<file path="src/rtl/fsm_led_seq_driver_pkg.sv">
// Shared encodings for the LED switch-code sequencer: target/led state codes, sw hop codes, driver FSM states.
// Pure declarations; no latency or flow control of its own.
package fsm_led_seq_driver_pkg;

    typedef enum logic [1:0] {
        TGT_IDLE  = 2'b00,
        TGT_LED01 = 2'b01,
        TGT_LED02 = 2'b10,
        TGT_BAD   = 2'b11
    } tgt_t;

    // Downstream led output swaps the two LED bits relative to the target encoding.
    localparam logic [1:0] LED_IDLE  = 2'b00;
    localparam logic [1:0] LED_LED01 = 2'b10;
    localparam logic [1:0] LED_LED02 = 2'b01;

    localparam logic [2:0] SW_NEUTRAL     = 3'b000;
    localparam logic [2:0] SW_IDLE_TO_L01 = 3'b001;
    localparam logic [2:0] SW_L01_TO_L02  = 3'b011;
    localparam logic [2:0] SW_L02_TO_L01  = 3'b110;
    localparam logic [2:0] SW_L02_TO_IDLE = 3'b111;

    typedef enum logic [2:0] {
        S_IDLE  = 3'd0,
        S_DRIVE = 3'd1,
        S_WAIT  = 3'd2,
        S_DONE  = 3'd3,
        S_ERR   = 3'd4
    } drv_state_t;

    function automatic tgt_t led_to_tgt(input logic [1:0] led);
        tgt_t t;
        case (led)
            LED_IDLE:  t = TGT_IDLE;
            LED_LED01: t = TGT_LED01;
            LED_LED02: t = TGT_LED02;
            default:   t = TGT_BAD;
        endcase
        return t;
    endfunction

endpackage

</file>
<file path="src/rtl/fsm_led_path_lut.sv">
// Maps (current, target) state to up to two sw hops with their expected led feedback.
// Purely combinational, zero latency, no flow control.
module fsm_led_path_lut
    import fsm_led_seq_driver_pkg::*;
(
    input  logic [1:0] cur,
    input  logic [1:0] tgt,
    output logic [2:0] hop1_code,
    output logic [1:0] hop1_exp,
    output logic [2:0] hop2_code,
    output logic [1:0] hop2_exp,
    output logic       two_hop,
    output logic       same,
    output logic       illegal
);

    always_comb begin
        hop1_code = SW_NEUTRAL;
        hop1_exp  = LED_IDLE;
        hop2_code = SW_NEUTRAL;
        hop2_exp  = LED_IDLE;
        two_hop   = 1'b0;
        illegal   = (cur == TGT_BAD) || (tgt == TGT_BAD);
        same      = !illegal && (cur == tgt);
        case ({cur, tgt})
            {TGT_IDLE, TGT_LED01}: begin
                hop1_code = SW_IDLE_TO_L01;
                hop1_exp  = LED_LED01;
            end
            {TGT_IDLE, TGT_LED02}: begin
                hop1_code = SW_IDLE_TO_L01;
                hop1_exp  = LED_LED01;
                hop2_code = SW_L01_TO_L02;
                hop2_exp  = LED_LED02;
                two_hop   = 1'b1;
            end
            {TGT_LED01, TGT_LED02}: begin
                hop1_code = SW_L01_TO_L02;
                hop1_exp  = LED_LED02;
            end
            // No direct LED01->IDLE code exists, so route through LED02.
            {TGT_LED01, TGT_IDLE}: begin
                hop1_code = SW_L01_TO_L02;
                hop1_exp  = LED_LED02;
                hop2_code = SW_L02_TO_IDLE;
                hop2_exp  = LED_IDLE;
                two_hop   = 1'b1;
            end
            {TGT_LED02, TGT_LED01}: begin
                hop1_code = SW_L02_TO_L01;
                hop1_exp  = LED_LED01;
            end
            {TGT_LED02, TGT_IDLE}: begin
                hop1_code = SW_L02_TO_IDLE;
                hop1_exp  = LED_IDLE;
            end
            default: ;
        endcase
    end

endmodule

</file>
<file path="src/rtl/fsm_led_seq_driver.sv">
// Walks the downstream LED FSM to a requested state with held sw hop codes; done/err pulse at the end.
// Latency HOLD_CYC+2 cycles for one hop (+HOLD_CYC+1 per extra hop); req_ready low while busy, requests then are dropped.
module fsm_led_seq_driver
    import fsm_led_seq_driver_pkg::*;
#(
    parameter int HOLD_CYC    = 4,
    parameter int TIMEOUT_CYC = 16,
    parameter int CNT_W       = 8
) (
    input  logic       clk,
    input  logic       rst,
    input  logic       req_valid,
    input  logic [1:0] req_target,
    output logic       req_ready,
    input  logic [1:0] led_fb,
    output logic [2:0] sw,
    output logic       busy,
    output logic       done,
    output logic       err,
    output logic [1:0] cur_state
);

    localparam logic [CNT_W-1:0] HOLD_LAST = CNT_W'(HOLD_CYC - 1);
    localparam logic [CNT_W-1:0] TO_LAST   = CNT_W'(TIMEOUT_CYC - 1);
    localparam logic [CNT_W-1:0] CNT_MAX   = '1;

    drv_state_t       state_q, state_d;
    logic [CNT_W-1:0] cnt_q, cnt_d, cnt_inc;
    logic [2:0]       sw_q, sw_d;
    logic [1:0]       cur_state_q, cur_state_d;
    logic [2:0]       hop1_code_q, hop1_code_d, hop2_code_q, hop2_code_d;
    logic [1:0]       hop1_exp_q, hop1_exp_d, hop2_exp_q, hop2_exp_d;
    logic             two_hop_q, two_hop_d, second_q, second_d;

    tgt_t       fb_tgt;
    logic [2:0] lut_hop1_code, lut_hop2_code;
    logic [1:0] lut_hop1_exp, lut_hop2_exp;
    logic       lut_two_hop, lut_same, lut_illegal;
    logic [1:0] wait_exp;

    assign fb_tgt = led_to_tgt(led_fb);

    fsm_led_path_lut u_lut (
        .cur       (fb_tgt),
        .tgt       (req_target),
        .hop1_code (lut_hop1_code),
        .hop1_exp  (lut_hop1_exp),
        .hop2_code (lut_hop2_code),
        .hop2_exp  (lut_hop2_exp),
        .two_hop   (lut_two_hop),
        .same      (lut_same),
        .illegal   (lut_illegal)
    );

    always_ff @(posedge clk or negedge rst) begin
        if (!rst) begin
            state_q     <= S_IDLE;
            cnt_q       <= '0;
            sw_q        <= SW_NEUTRAL;
            cur_state_q <= TGT_IDLE;
            hop1_code_q <= SW_NEUTRAL;
            hop2_code_q <= SW_NEUTRAL;
            hop1_exp_q  <= LED_IDLE;
            hop2_exp_q  <= LED_IDLE;
            two_hop_q   <= 1'b0;
            second_q    <= 1'b0;
        end else begin
            state_q     <= state_d;
            cnt_q       <= cnt_d;
            sw_q        <= sw_d;
            cur_state_q <= cur_state_d;
            hop1_code_q <= hop1_code_d;
            hop2_code_q <= hop2_code_d;
            hop1_exp_q  <= hop1_exp_d;
            hop2_exp_q  <= hop2_exp_d;
            two_hop_q   <= two_hop_d;
            second_q    <= second_d;
        end
    end

    always_comb begin
        state_d     = state_q;
        cnt_d       = cnt_q;
        sw_d        = SW_NEUTRAL;
        hop1_code_d = hop1_code_q;
        hop2_code_d = hop2_code_q;
        hop1_exp_d  = hop1_exp_q;
        hop2_exp_d  = hop2_exp_q;
        two_hop_d   = two_hop_q;
        second_d    = second_q;
        cnt_inc     = (cnt_q == CNT_MAX) ? cnt_q : cnt_q + CNT_W'(1);
        wait_exp    = second_q ? hop2_exp_q : hop1_exp_q;
        // An invalid led code keeps the last good decode rather than reporting 11.
        cur_state_d = (fb_tgt == TGT_BAD) ? cur_state_q : fb_tgt;

        case (state_q)
            S_IDLE: begin
                if (req_valid) begin
                    cnt_d = '0;
                    if (lut_illegal) begin
                        state_d = S_ERR;
                    end else if (lut_same) begin
                        state_d = S_DONE;
                    end else begin
                        state_d     = S_DRIVE;
                        hop1_code_d = lut_hop1_code;
                        hop2_code_d = lut_hop2_code;
                        hop1_exp_d  = lut_hop1_exp;
                        hop2_exp_d  = lut_hop2_exp;
                        two_hop_d   = lut_two_hop;
                        second_d    = 1'b0;
                        sw_d        = lut_hop1_code;
                    end
                end
            end
            S_DRIVE: begin
                if (cnt_q == HOLD_LAST) begin
                    state_d = S_WAIT;
                    cnt_d   = '0;
                end else begin
                    cnt_d = cnt_inc;
                    sw_d  = second_q ? hop2_code_q : hop1_code_q;
                end
            end
            S_WAIT: begin
                if (led_fb == wait_exp) begin
                    if (two_hop_q && !second_q) begin
                        state_d  = S_DRIVE;
                        second_d = 1'b1;
                        cnt_d    = '0;
                        sw_d     = hop2_code_q;
                    end else begin
                        state_d = S_DONE;
                        cnt_d   = '0;
                    end
                end else if (cnt_q == TO_LAST) begin
                    state_d = S_ERR;
                    cnt_d   = '0;
                end else begin
                    cnt_d = cnt_inc;
                end
            end
            S_DONE, S_ERR: begin
                state_d = S_IDLE;
                cnt_d   = '0;
            end
            default: begin
                state_d = S_IDLE;
                cnt_d   = '0;
            end
        endcase
    end

    always_comb begin
        req_ready = (state_q == S_IDLE);
        busy      = (state_q != S_IDLE);
        done      = (state_q == S_DONE);
        err       = (state_q == S_ERR);
        sw        = sw_q;
        cur_state = cur_state_q;
    end

endmodule
</file>
<file path="config.mk">
export PLATFORM = asap7
export DESIGN_NAME = fsm_led_seq_driver
export DESIGN_NICKNAME = d
export VERILOG_FILES = /design/src/rtl/fsm_led_seq_driver_pkg.sv /design/src/rtl/fsm_led_path_lut.sv /design/src/rtl/fsm_led_seq_driver.sv
export SDC_FILE = /design/constraint.sdc
export NUM_CORES = 1
export LEC_CHECK = 0
export ABC_CLOCK_PERIOD_IN_PS = 530
export BUFFER_PORTS_ARGS = -buffer_cell BUFx2_ASAP7_75t_R
export CAP_MARGIN = 10
export CORE_MARGIN = 0.5
export CORE_UTILIZATION = 40
export CORNER = WC
export CTS_CLUSTER_SIZE = 40
export DETAILED_ROUTE_END_ITERATION = 10
export PLACE_DENSITY_LB_ADDON = 0.12
export SYNTH_ARGS = -nofsm -noshare
export SYNTH_HDL_FRONTEND = slang
export SYNTH_HIERARCHICAL = 1
export SYNTH_MINIMUM_KEEP_SIZE = 0
export SYNTH_SLANG_ARGS = --single-unit
export TNS_END_PERCENT = 10
</file>
<file path="constraint.sdc">
# times in ps, capacitances in fF
create_clock -name clk -period 530 [get_ports clk]
set_input_delay 26.5 -clock clk [delete_from_list [all_inputs] [get_ports clk]]
set_output_delay 26.5 -clock clk [all_outputs]
set_load 3 [all_outputs]
</file>
# Yosys cells after proc, flatten, opt, wreduce, memory -nomap -nowiden
# Index checks and enable logic that the tools add are counted.
# Widths: inputs -> output; s select.
dict set report op_classes {
  n_addsub 1
  eq_ne 26
  n_mux 35
  n_bitwise 2
  n_reduce_logical 16
}
# cell count
set ops {}
lappend ops {{$mux 8} 5}
lappend ops {{$mux 3} 12}
lappend ops {{$pmux 8 s3} 1}
lappend ops {{$pmux 3 s3} 2}
lappend ops {{$ne 2x2->1 const B} 6}
lappend ops {{$pmux 3 s4} 1}
lappend ops {{$add 8x1->8 const B} 1}
lappend ops {{$eq 4x3->1 const B} 2}
lappend ops {{$eq 4x4->1 const B} 2}
lappend ops {{$eq 8x2->1 const B} 1}
lappend ops {{$eq 8x4->1 const B} 1}
lappend ops {{$eq 8x8->1 const B} 1}
lappend ops {{$mux 1} 7}
lappend ops {{$eq 2x2->1 const B} 3}
lappend ops {{$eq 3x2->1 const B} 2}
lappend ops {{$mux 2} 3}
lappend ops {{$pmux 2 s3} 1}
lappend ops {{$pmux 3 s2} 1}
lappend ops {{$reduce_and 6->1} 1}
lappend ops {{$reduce_or 2->1} 3}
lappend ops {{$eq 2x2->1} 2}
lappend ops {{$eq 4x1->1 const B} 1}
lappend ops {{$eq 4x2->1 const B} 1}
lappend ops {{$pmux 2 s2} 1}
lappend ops {{other kinds (16)} 19}
dict set report word_totals {
  register_bits 28
  in_bits 7
  output_inout_bits 9
  word_cells 90
}

# Logic depth before layout (Yosys ltp)
# Gate-level depths: netlist of the first run.
dict set report logic_depth {
  ltp_word 10
  ltp_mapped 11
  depth_no_buf 8
}

# Hierarchy
# Netlist of the first run, hierarchy kept.
# mod instances cells_each area_each_um2 seq_area_each_um2
set by_module_without_submodules {}
lappend by_module_without_submodules {fsm_led_seq_driver 1 155 22.337 10.614}
lappend by_module_without_submodules {fsm_led_path_lut 1 31 3.485 0.000}

# Worst setup path after synthesis of the first run
# Ideal clock, no wire load.
dict set report synth_path {
  path_type {reg-to-reg}
  start {register cnt_q[0]}
  end {register cnt_q[0]}
  setup_ps 40.3
  arrival_time_ps 399.9
  required_time_ps 489.7
  slack_ps 89.8
  stages_incl_launch_ff 7
  n_path_buf 0
  synth_period_minus_slack_ps 440.2
  cell_sequence {DFFASRHQNx1 OR3x1 OR2x2 OR3x1 OR3x1 AND2x2 OAI22x1}
}
dict set report synth_between {
  elab_chain_cells 5
  elab_cells_between_ends 9
  cone_classes {add/sub (1); eq/ne (3); mux (5)}
}
# item line_no
set synth_rtl {}
lappend synth_rtl {{start, declared} fsm_led_seq_driver.sv:28} ;# logic [CNT_W-1:0] cnt_q, cnt_d, cnt_inc;
lappend synth_rtl {{start signal, assigned} fsm_led_seq_driver.sv:69} ;# cnt_q <= cnt_d;
lappend synth_rtl {{$add 8x1->8 / $eq 8x8->1 (equally long branches)} fsm_led_seq_driver.sv:91} ;# cnt_inc = (cnt_q == CNT_MAX) ? cnt_q : cnt_q + CNT_W'(1);
lappend synth_rtl {{$mux 8} fsm_led_seq_driver.sv:91}
lappend synth_rtl {{$mux 8} fsm_led_seq_driver.sv:136} ;# end else if (cnt_q == TO_LAST) begin
lappend synth_rtl {{$mux 8} fsm_led_seq_driver.sv:126} ;# if (led_fb == wait_exp) begin
lappend synth_rtl {{$pmux 8 s3 *} fsm_led_seq_driver.sv:96} ;# case (state_q)
# Every way passes the cells marked *; elsewhere a longest branch is shown, timed or not.
# A chain may end at the register's enable or synchronous reset.

# Worst setup path in the final report of the first run
dict set report layout_path {
  start {register cnt_q[1]}
  end {register cnt_q[3]}
}
# The elaborated chain is that of the path after synthesis.

==> results.sh, run 1 <==
export IMPL_postRouteAntennaNets=0
export IMPL_finalSetupTns_ps=0
export IMPL_status="completed"
export IMPL_clock_latency_ps=77
export IMPL_report_final_setup_viol=0
export IMPL_root_buffer="BUFx2"
export IMPL_synthCells=186
export IMPL_initial_core_util_pct=41.3
export IMPL_synth_commonest_cells="28 x DFFASRHQNx1, 22 x INVx1, 14 x AO21x1, 14 x NOR2x1, 11 x OA21x2"
export IMPL_vias=1687
export IMPL_cts_setup_buffers=0
export IMPL_power_w=0.000201
export IMPL_rsz0062_at_grt="false"
export IMPL_pwr_share_seq_pct=37.5
export IMPL_critPathLaunchType="register"
export IMPL_drc=0
export IMPL_path_clk_slew_ps=70
export IMPL_cts_htree_levels=1
export IMPL_hpwl_um=323
export IMPL_max_freq_mhz=2160
export IMPL_rows=29
export IMPL_track_usage_pct=7.01
export IMPL_worstReg2RegStart="cnt_q[1]"
export IMPL_die_area_um2=81.6
export IMPL_netSwitchingPower_w=0.0000833
export IMPL_syn_area_um2=25.8
export IMPL_power_frac_comb_pct=50.7
export IMPL_skew_ps=8.50
export IMPL_routed_wl_um=426
export IMPL_drt_pass1_iter_count=2
export IMPL_synth_seq_cells=28
export IMPL_die_w_um=9.03
export IMPL_synthArstFlopShare_pct=100
export IMPL_hold_path_class="in2async"
export IMPL_reg2reg_to="cnt_q[3]"
export IMPL_port_buffers=15
export IMPL_fin_nets=237
export IMPL_area_growth_pct=14.3
export IMPL_gp_congestion=0.520
export IMPL_yosys_cell_count_top_type="DFFASRHQNx1"
export IMPL_synth_top_area_share_pct=41.1
export IMPL_grt_pass1_vias=1549
export IMPL_numCtsBuffers=3
export IMPL_synth_largest_area_cell="DFFASRHQNx1"
export IMPL_final_max_slew_viol_count=0
export IMPL_synth_seq_area_share_pct=41.1
export IMPL_p_int_w=0.000117
export IMPL_synthTopCellsByArea="DFFASRHQNx1 41%, AO21x1 4.7%, NOR2x1 4.7%"
export IMPL_die_h_um=9.03
export IMPL_wl_per_cell_um=1.48
export IMPL_insertedDiodeCount=0
export IMPL_worst_r2r_setup_slack_ps=67
export IMPL_grt_max_degree=29
export IMPL_cts_buffer_depth=2
export IMPL_path_class="reg2reg"
export IMPL_final_layout_size_suffix_gt1_share_pct=29.7
export IMPL_leakage_nw=295
export IMPL_post_route_min_period_ps=463
export IMPL_required_ps=577
export IMPL_synth_yosys_warnings=33
export IMPL_ys_types=36
export IMPL_vias_per_cell=5.88
export IMPL_period_share_pct=87.3
export IMPL_cts_sinks=28
export IMPL_worstPathArrival_ps=510
export IMPL_reg2reg_depth=6
export IMPL_crit_fanout=5
export IMPL_irDropWorstVdd_mv=1.68
export IMPL_drt_iter0_drc=14
export IMPL_switching_share_pct=41.5
export IMPL_endpoint_kind="register"
export IMPL_coreArea_um2=62.6
export IMPL_p_clk_share_pct=11.8
export IMPL_hold_violations=0
export IMPL_grt_pass1_wl_um=714
export IMPL_avgSynthCellArea_um2=0.139
export IMPL_p_per_area_nw_per_um2=6800
export IMPL_ys_flop_type="DFFASRHQNx1"
export IMPL_cts_tree="built"
export IMPL_overflow=0
export IMPL_fillCellCount=334
export IMPL_max_cap_viol_count=0
export IMPL_ios=16
export IMPL_timing_slew_headroom_pct=41.9
export IMPL_tightestPinTransition_ps=186
-- sequential cells by signal, indices dropped and copies added, names as in the netlist --
signal	count
sw	3
hop2_exp_q	2
cur_state	2
hop1_code_q	3
cnt_q	8
state_q	3
hop2_code_q	3
second_q	1
hop1_exp_q	2
two_hop_q	1
-- through the flow --
step                utilization [%]  setup WS [ps]  cell area, um^2  std cells  hold slack, ps
finish                         47.2           67.2             29.5        287            15.9
global route                   47.2           53.0             29.5        287            13.9
CTS                            47.2           68.7             29.5        287            14.2
detailed placement             45.8           76.4             28.7        277            72.8
global placement               45.8           78.5             28.7        277            73.3
floorplan                         -           89.8             27.0        213           -1.75
-- cell families (layout without fill, tap and decap cells) --
logic type / after synthesis / in the layout / synth area share [%]
AND/OR/NAND/NOR: 64 / 64 / 23.8
AO/OA/AOI/OAI: 50 / 50 / 21.6
buffers and inverters: 37 / 53 / 9.77
flip-flops: 28 / 28 / 41.1
XOR/XNOR: 5 / 5 / 3.33
other: 2 / 29 / 0.339
-- worst max-delay path, stage by stage (launching register included) --
cell	delay, ps
DFFASRHQNx1	129
OR3x1	70
OR2x2	49
OR3x1	57
OR3x1	68
OA21x2	39
OAI22x1	20
-- repair_timing --
| action | CTS | global route |
|---|---|---|
| resized for setup | 0 | 0 |
| endpoints found under the setup margin | 0 | 0 |
| hold endpoints to repair | 31 | 0 |
| hold buffers | 6 | 0 |
-- worst max path at each step --
stage             start        to  cells after the start
5_1_grt        cnt_q[1]  cnt_q[3]                      6
4_1_cts        cnt_q[1]  cnt_q[3]                      6
2_1_floorplan  cnt_q[0]  cnt_q[0]                      6
3_3_place_gp   second_q     sw[1]                      6
6_report       cnt_q[1]  cnt_q[3]                      6
3_5_place_dp   cnt_q[1]  cnt_q[0]                      6
-- power groups by stage --
stage	clock network [W]	registers, W	logic [W]
after global routing	0.0000254	0.0000764	0.000108
final	0.0000237	0.0000752	0.000102
after floorplan	0	0.0000736	0.0000947
after global placement	0	0.0000767	0.000101
after detailed placement	0	0.0000765	0.000101
after CTS	0.0000245	0.0000753	0.000102
-- layout make-up --
cell class / instances / area, um^2 / area share (%)
tie cells: 29 / 1.27 / 4.30
inverters: 24 / 1.12 / 3.80
repair buffers: 25 / 1.82 / 6.18
flip-flops and latches: 28 / 10.6 / 36.0
well taps: 58 / 1.69 / 5.73
clock buffers: 4 / 0.394 / 1.33
multi-input cells: 119 / 12.6 / 42.7
-- cells in the final DEF, fill, tap and decap left out, drive strengths merged --
master,instances
OA21,11
AO22,1
AND2,14
NOR2,15
TIEHI,28
NOR3,1
AND4,3
AOI22,2
XNOR2,4
NAND2,8
DFFASRHQN,28
INV,24
OAI21,9
AOI21,2
AO21,15
AO32,1
OAI22,6
OA211,1
TIELO,1
OR3,9
BUF,29
AND3,5
XOR2,1
AOI211,1
OR2,7
OA22,1
AND5,2
-- routing by layer --
| metal | global-route usage (%) | up-vias | wire [um] |
|---|---|---|---|
| M7 | 0 | - | 0 |
| M2 | 16.6 | 967 | 185 |
| M5 | 1.31 | 0 | 6 |
| M3 | 14.8 | 53 | 216 |
| M1 | - | 659 | - |
| M4 | 1.25 | 8 | 18 |
| M6 | 0 | 0 | 0 |
No activity file was read; power rests on OpenSTA's default activity.
==> run 2: changes to the inputs <==
Settings changed: BUFFER_PORTS_ARGS -buffer_cell BUFx2_ASAP7_75t_R to unset, DONT_BUFFER_PORTS set to 1.
==> run 2 against run 1 <==
Compared with the run above:
- die area did not move
- core utilization down 0.86 points
- critical endpoint is now cnt_q[0]
- highest routed layer unchanged
- sequential power down 2%
- critical path type unchanged
- sequential share of layout area grew 0.67 points
- design area down 1.8%
- clock skew grew 2.3 ps
- register-to-register slack gained 8 ps
- via count is 4.2% lower
- wire length unchanged
==> results.sh, run 2 (same netlist as run 1, synthesis figures left out) <==
export IMPL_p_per_area_nw_per_um2=6710
export IMPL_period_share_pct=85.7
export IMPL_wl_per_cell_um=1.52
export IMPL_die_w_um=9.03
export IMPL_insertedDiodeCount=0
export IMPL_status="completed"
export IMPL_max_freq_mhz=2200
export IMPL_wl_m4_um=19
export IMPL_wl_m3_um=223
export IMPL_path_clk_slew_ps=79
export IMPL_skew_ps=10.8
export IMPL_endpoint_kind="register"
export IMPL_cts_htree_levels=1
export IMPL_drc=0
export IMPL_power_w=0.000194
export IMPL_cts_resized=0
export IMPL_area_growth_pct=12.2
export IMPL_fin_nets=231
export IMPL_drt_iter0_drc=37
export IMPL_vias=1616
export IMPL_leakage_nw=284
export IMPL_port_buffers=0
export IMPL_overflow=0
export IMPL_report_final_setup_viol=0
export IMPL_rows=29
export IMPL_vias_per_cell=5.75
export IMPL_wl_m2_um=173
export IMPL_coreArea_um2=62.6
export IMPL_drt_pass1_iter_count=2
export IMPL_grt_pass1_vias=1529
export IMPL_root_buffer="BUFx2"
export IMPL_gp_congestion=0.556
export IMPL_tightestPinTransition_ps=195
export IMPL_routed_wl_um=426
export IMPL_numCtsBuffers=3
export IMPL_worstPathArrival_ps=513
export IMPL_grt_pass1_wl_um=695
export IMPL_finalSetupTns_ps=0
export IMPL_crit_fanout=5
export IMPL_hold_violations=0
export IMPL_final_cell_mix="28 x DFFASRHQNx1, 28 x TIEHIx1, 22 x INVx1, 22 x BUFx2"
export IMPL_die_h_um=9.03
export IMPL_initial_core_util_pct=41.3
export IMPL_clock_latency_ps=80
export IMPL_cts_tree="built"
export IMPL_final_max_slew_viol_count=0
export IMPL_critPathLaunchType="register"
export IMPL_ios=16
export IMPL_timing_slew_headroom_pct=39.1
export IMPL_irDropWorstVdd_mv=1.48
export IMPL_grt_max_degree=29
export IMPL_path_class="reg2reg"
export IMPL_regMostFlops="cnt_q"
export IMPL_largest_register_ffs=8
export IMPL_cts_sinks=28
export IMPL_track_usage_pct=6.88
export IMPL_rsz0062_at_grt="false"
export IMPL_required_ps=589
export IMPL_cts_buffer_depth=2
export IMPL_final_layout_size_suffix_gt1_share_pct=27.8
export IMPL_max_cap_viol_count=0
export IMPL_hpwl_um=316
export IMPL_hold_path_class="in2reg"
export IMPL_die_area_um2=81.6
export IMPL_post_route_min_period_ps=454
export IMPL_postRouteAntennaNets=0
==> run 2: changes by cell type in the layout (fill, tap and decap cells not counted) <==
cell   change
BUFx2      -6
BUFx8      -1
INVx3      +1
==> run 2: worst max-delay path, cell delays in order, from the launching register on <==
cell,delay (ps)
DFFASRHQNx1,131
OR3x1,69
OR2x2,48
OR3x1,55
OR3x1,67
AND2x2,43
OAI22x1,19
==> run 2: path summary, 6_finish.rpt <==
| check | startpoint | endpoint | slack, ps | depth (start not counted) |
|---|---|---|---|---|
| worst min register to register | hop1_code_q[0] | hop1_code_q[0] | 82 | 1 |
| worst max-delay path | cnt_q[1] | cnt_q[0] | 76 | 6 |
| max in group asynchronous | rst | hop2_exp_q[0] | 462 | 3 |
| worst max register to register | cnt_q[1] | cnt_q[0] | 76 | 6 |
| worst min-delay path | led_fb[0] | hop1_code_q[0] | 5 | 5 |
| min in group asynchronous | rst | cnt_q[5] | 10 | 3 |
==> run 2: layout make-up <==
cell class,instances,area (um^2)
clock inverter,1,0.0729
tap,58,1.69
sequential,28,10.6
timing repair buffer,19,1.39
multi-input combinational,119,12.6
fill,332,33.6
inverter,24,1.12
clock buffer,3,0.219
tie,29,1.27
==> run 2: routing by layer <==
metal / track usage (%) / part of all wire (%) / up-vias
M7: 0 / 0 / -
M1: - / - / 647
M6: 0 / 0 / 0
M3: 14.6 / 52 / 48
M2: 15.1 / 41 / 910
M5: 1.96 / 2.3 / 0
M4: 1.67 / 4.5 / 11
==> run 2: repair_timing <==
| item | CTS | global route |
|---|---|---|
| hold buffers | 13 | 0 |
| setup buffers | 0 | 0 |
| endpoints found under the hold margin | 41 | 0 |
==> run 2: through the flow <==
stage                     area [um^2]  util (%)  instances  setup slack [ps]  hold WS (ps)
after floorplan                  27.0         -        213              89.8         -1.75
after global placement           27.7      44.3        264              88.7        -0.841
after detailed placement         27.7      44.3        264              82.4        -0.586
after CTS                        29.0      46.3        281              77.4          4.12
after global routing             29.0      46.3        281              67.9          1.36
final                            29.0      46.3        281              75.7          5.18
==> run 2: power by group <==
part	switching [W]	internal (W)
Clock	0.0000152	0.00000533
Combinational	0.0000547	0.0000451
Sequential	0.0000130	0.0000607
Total	0.0000829	0.000111
==> run 3: changes to the inputs <==
Settings changed: REMOVE_ABC_BUFFERS set to 1.
==> run 3 against run 2 <==
Compared with the run above:
- core utilization increased by 0.12 points
- setup slack got worse by 11 ps
- power is 1.3% lower
- global-route usage is 0.49 points higher
- largest cell class unchanged
- die area stayed put
- clock power is 9.8% lower
- combinational power hardly changed
- largest power group unchanged
- sequential power about the same
- wire length increased by 4.9%
- critical path type unchanged
- flip-flop and latch count unchanged
==> results.sh, run 3 (same netlist as run 1, synthesis figures left out) <==
export IMPL_gp_congestion=0.539
export IMPL_routed_wl_um=447
export IMPL_rows=29
export IMPL_worstPathArrival_ps=517
export IMPL_hpwl_um=328
export IMPL_cts_sinks=28
export IMPL_final_area_um2=29.0
export IMPL_critPathLaunchType="register"
export IMPL_endpoint_kind="register"
export IMPL_max_freq_mhz=2150
export IMPL_port_buffers=0
export IMPL_drc=0
export IMPL_p_per_area_nw_per_um2=6600
export IMPL_reg2reg_to="hop2_code_q[0]"
export IMPL_rsz0062_at_grt="false"
export IMPL_period_share_pct=87.9
export IMPL_report_final_setup_viol=0
export IMPL_die_w_um=9.03
export IMPL_coreArea_um2=62.6
export IMPL_cpMostUsedCell="NOR2x1"
export IMPL_regMostFlops="cnt_q"
export IMPL_hold_violations=0
export IMPL_tightestPinTransition_ps=172
export IMPL_cts_htree_levels=1
export IMPL_path_clk_slew_ps=71
export IMPL_die_area_um2=81.6
export IMPL_numCtsBuffers=3
export IMPL_hold_buffers=15
export IMPL_worst_path_largest_cell_delay_ps=132
export IMPL_post_route_min_period_ps=466
export IMPL_path_class="reg2reg"
export IMPL_area_growth_pct=12.5
export IMPL_final_cell_mix="28 x DFFASRHQNx1, 28 x TIEHIx1, 24 x BUFx2"
export IMPL_wl_per_cell_um=1.59
export IMPL_finalSetupTns_ps=0
export IMPL_drt_pass1_iter_count=2
export IMPL_ios=16
export IMPL_cts_tree="built"
export IMPL_postRouteAntennaNets=0
export IMPL_vias_per_cell=6.07
export IMPL_initial_core_util_pct=41.3
export IMPL_cts_resized=0
export IMPL_cts_buffer_depth=2
export IMPL_largest_register_ffs=8
export IMPL_crit_fanout=12
export IMPL_irDropWorstVdd_mv=1.38
export IMPL_track_usage_pct=7.37
export IMPL_drt_iter0_drc=29
export IMPL_placed_area_um2=27.7
export IMPL_worst_r2r_setup_slack_ps=64
export IMPL_max_cap_viol_count=0
export IMPL_status="completed"
export IMPL_worstReg2RegStart="state_q[2]"
export IMPL_die_h_um=9.03
export IMPL_overflow=0
export IMPL_final_layout_size_suffix_gt1_share_pct=28.1
export IMPL_final_max_slew_viol_count=0
export IMPL_grt_max_degree=17
export IMPL_grt_pass1_vias=1571
export IMPL_root_buffer="BUFx2"
export IMPL_insertedDiodeCount=0
export IMPL_grt_pass1_wl_um=739
export IMPL_skew_ps=9.30
export IMPL_worstSetupEndpoint="hop2_code_q[0]"
export IMPL_vias=1711
export IMPL_clock_latency_ps=77
export IMPL_required_ps=581
export IMPL_reg2reg_depth=6
export IMPL_crit_path_start="state_q[2]"
export IMPL_leakage_nw=285
export IMPL_worstPathCellList="NAND2x1 -> OR2x2 -> NOR2x1 -> BUFx2 -> NOR2x1 -> AO21x1"
export IMPL_critPathSlowestCell="DFFASRHQNx1"
export IMPL_hold_path_class="in2reg"
export IMPL_cts_setup_buffers=0
export IMPL_fin_nets=233
export IMPL_timing_slew_headroom_pct=46.1
run 3: worst max-delay path: cells and delay by family (launching register included):
kind	cells	cell delay, ps
and+or+nand+nor	4	209
DFF	1	132
AOI/OAI and AO/OA	1	26
buffers and inverters	1	70
run 3: per-stage QoR:
step / power, W / setup WS (ps) / util [%] / std cells / hold slack (ps)
4_1_cts: 0.000193 / 63.3 / 46.3 / 281 / 1.24
5_1_grt: 0.000200 / 45.0 / 46.4 / 282 / 1.04
3_5_place_dp: 0.000171 / 77.0 / 44.2 / 263 / -0.787
6_report: 0.000192 / 64.3 / 46.4 / 282 / 3.56
3_3_place_gp: 0.000170 / 85.7 / 44.2 / 263 / -0.794
2_1_floorplan: 0.000158 / 77.5 / - / 200 / -1.75
run 3: report_power, final:
group / leakage (nW) / internal (W) / switching [W]
clock: 2.83 / 0.00000462 / 0.0000139
sequential: 56.6 / 0.0000606 / 0.0000128
combinational: 225 / 0.0000445 / 0.0000550
run 3: worst min-delay path by stage:
stage	slack, ps	end	cells past startpoint	start
global route	1	hop1_exp_q[1]	3	req_target[1]
floorplan	-2	cnt_q[0]	0	rst
finish	4	hop1_code_q[0]	4	req_target[0]
CTS	1	cnt_q[4]	2	req_valid
global placement	-0.8	sw[1]	0	rst
detailed placement	-0.8	sw[1]	0	rst
run 3: routing by layer:
layer,routed length (um),track usage (%),vias up
M2,184,17.5,977
M3,226,14.7,77
M5,7,1.85,0
M4,30,1.83,7
M6,0,0,0
M7,0,0,-
M1,-,-,650
run 3: final cells by class:
class,count,area (um^2)
Inverter,24,1.12
Fill cell,321,33.5
Timing Repair Buffer,21,1.53
Tap cell,58,1.69
Tie cell,29,1.27
Sequential cell,28,10.6
Clock buffer,3,0.219
Multi-Input combinational cell,119,12.6
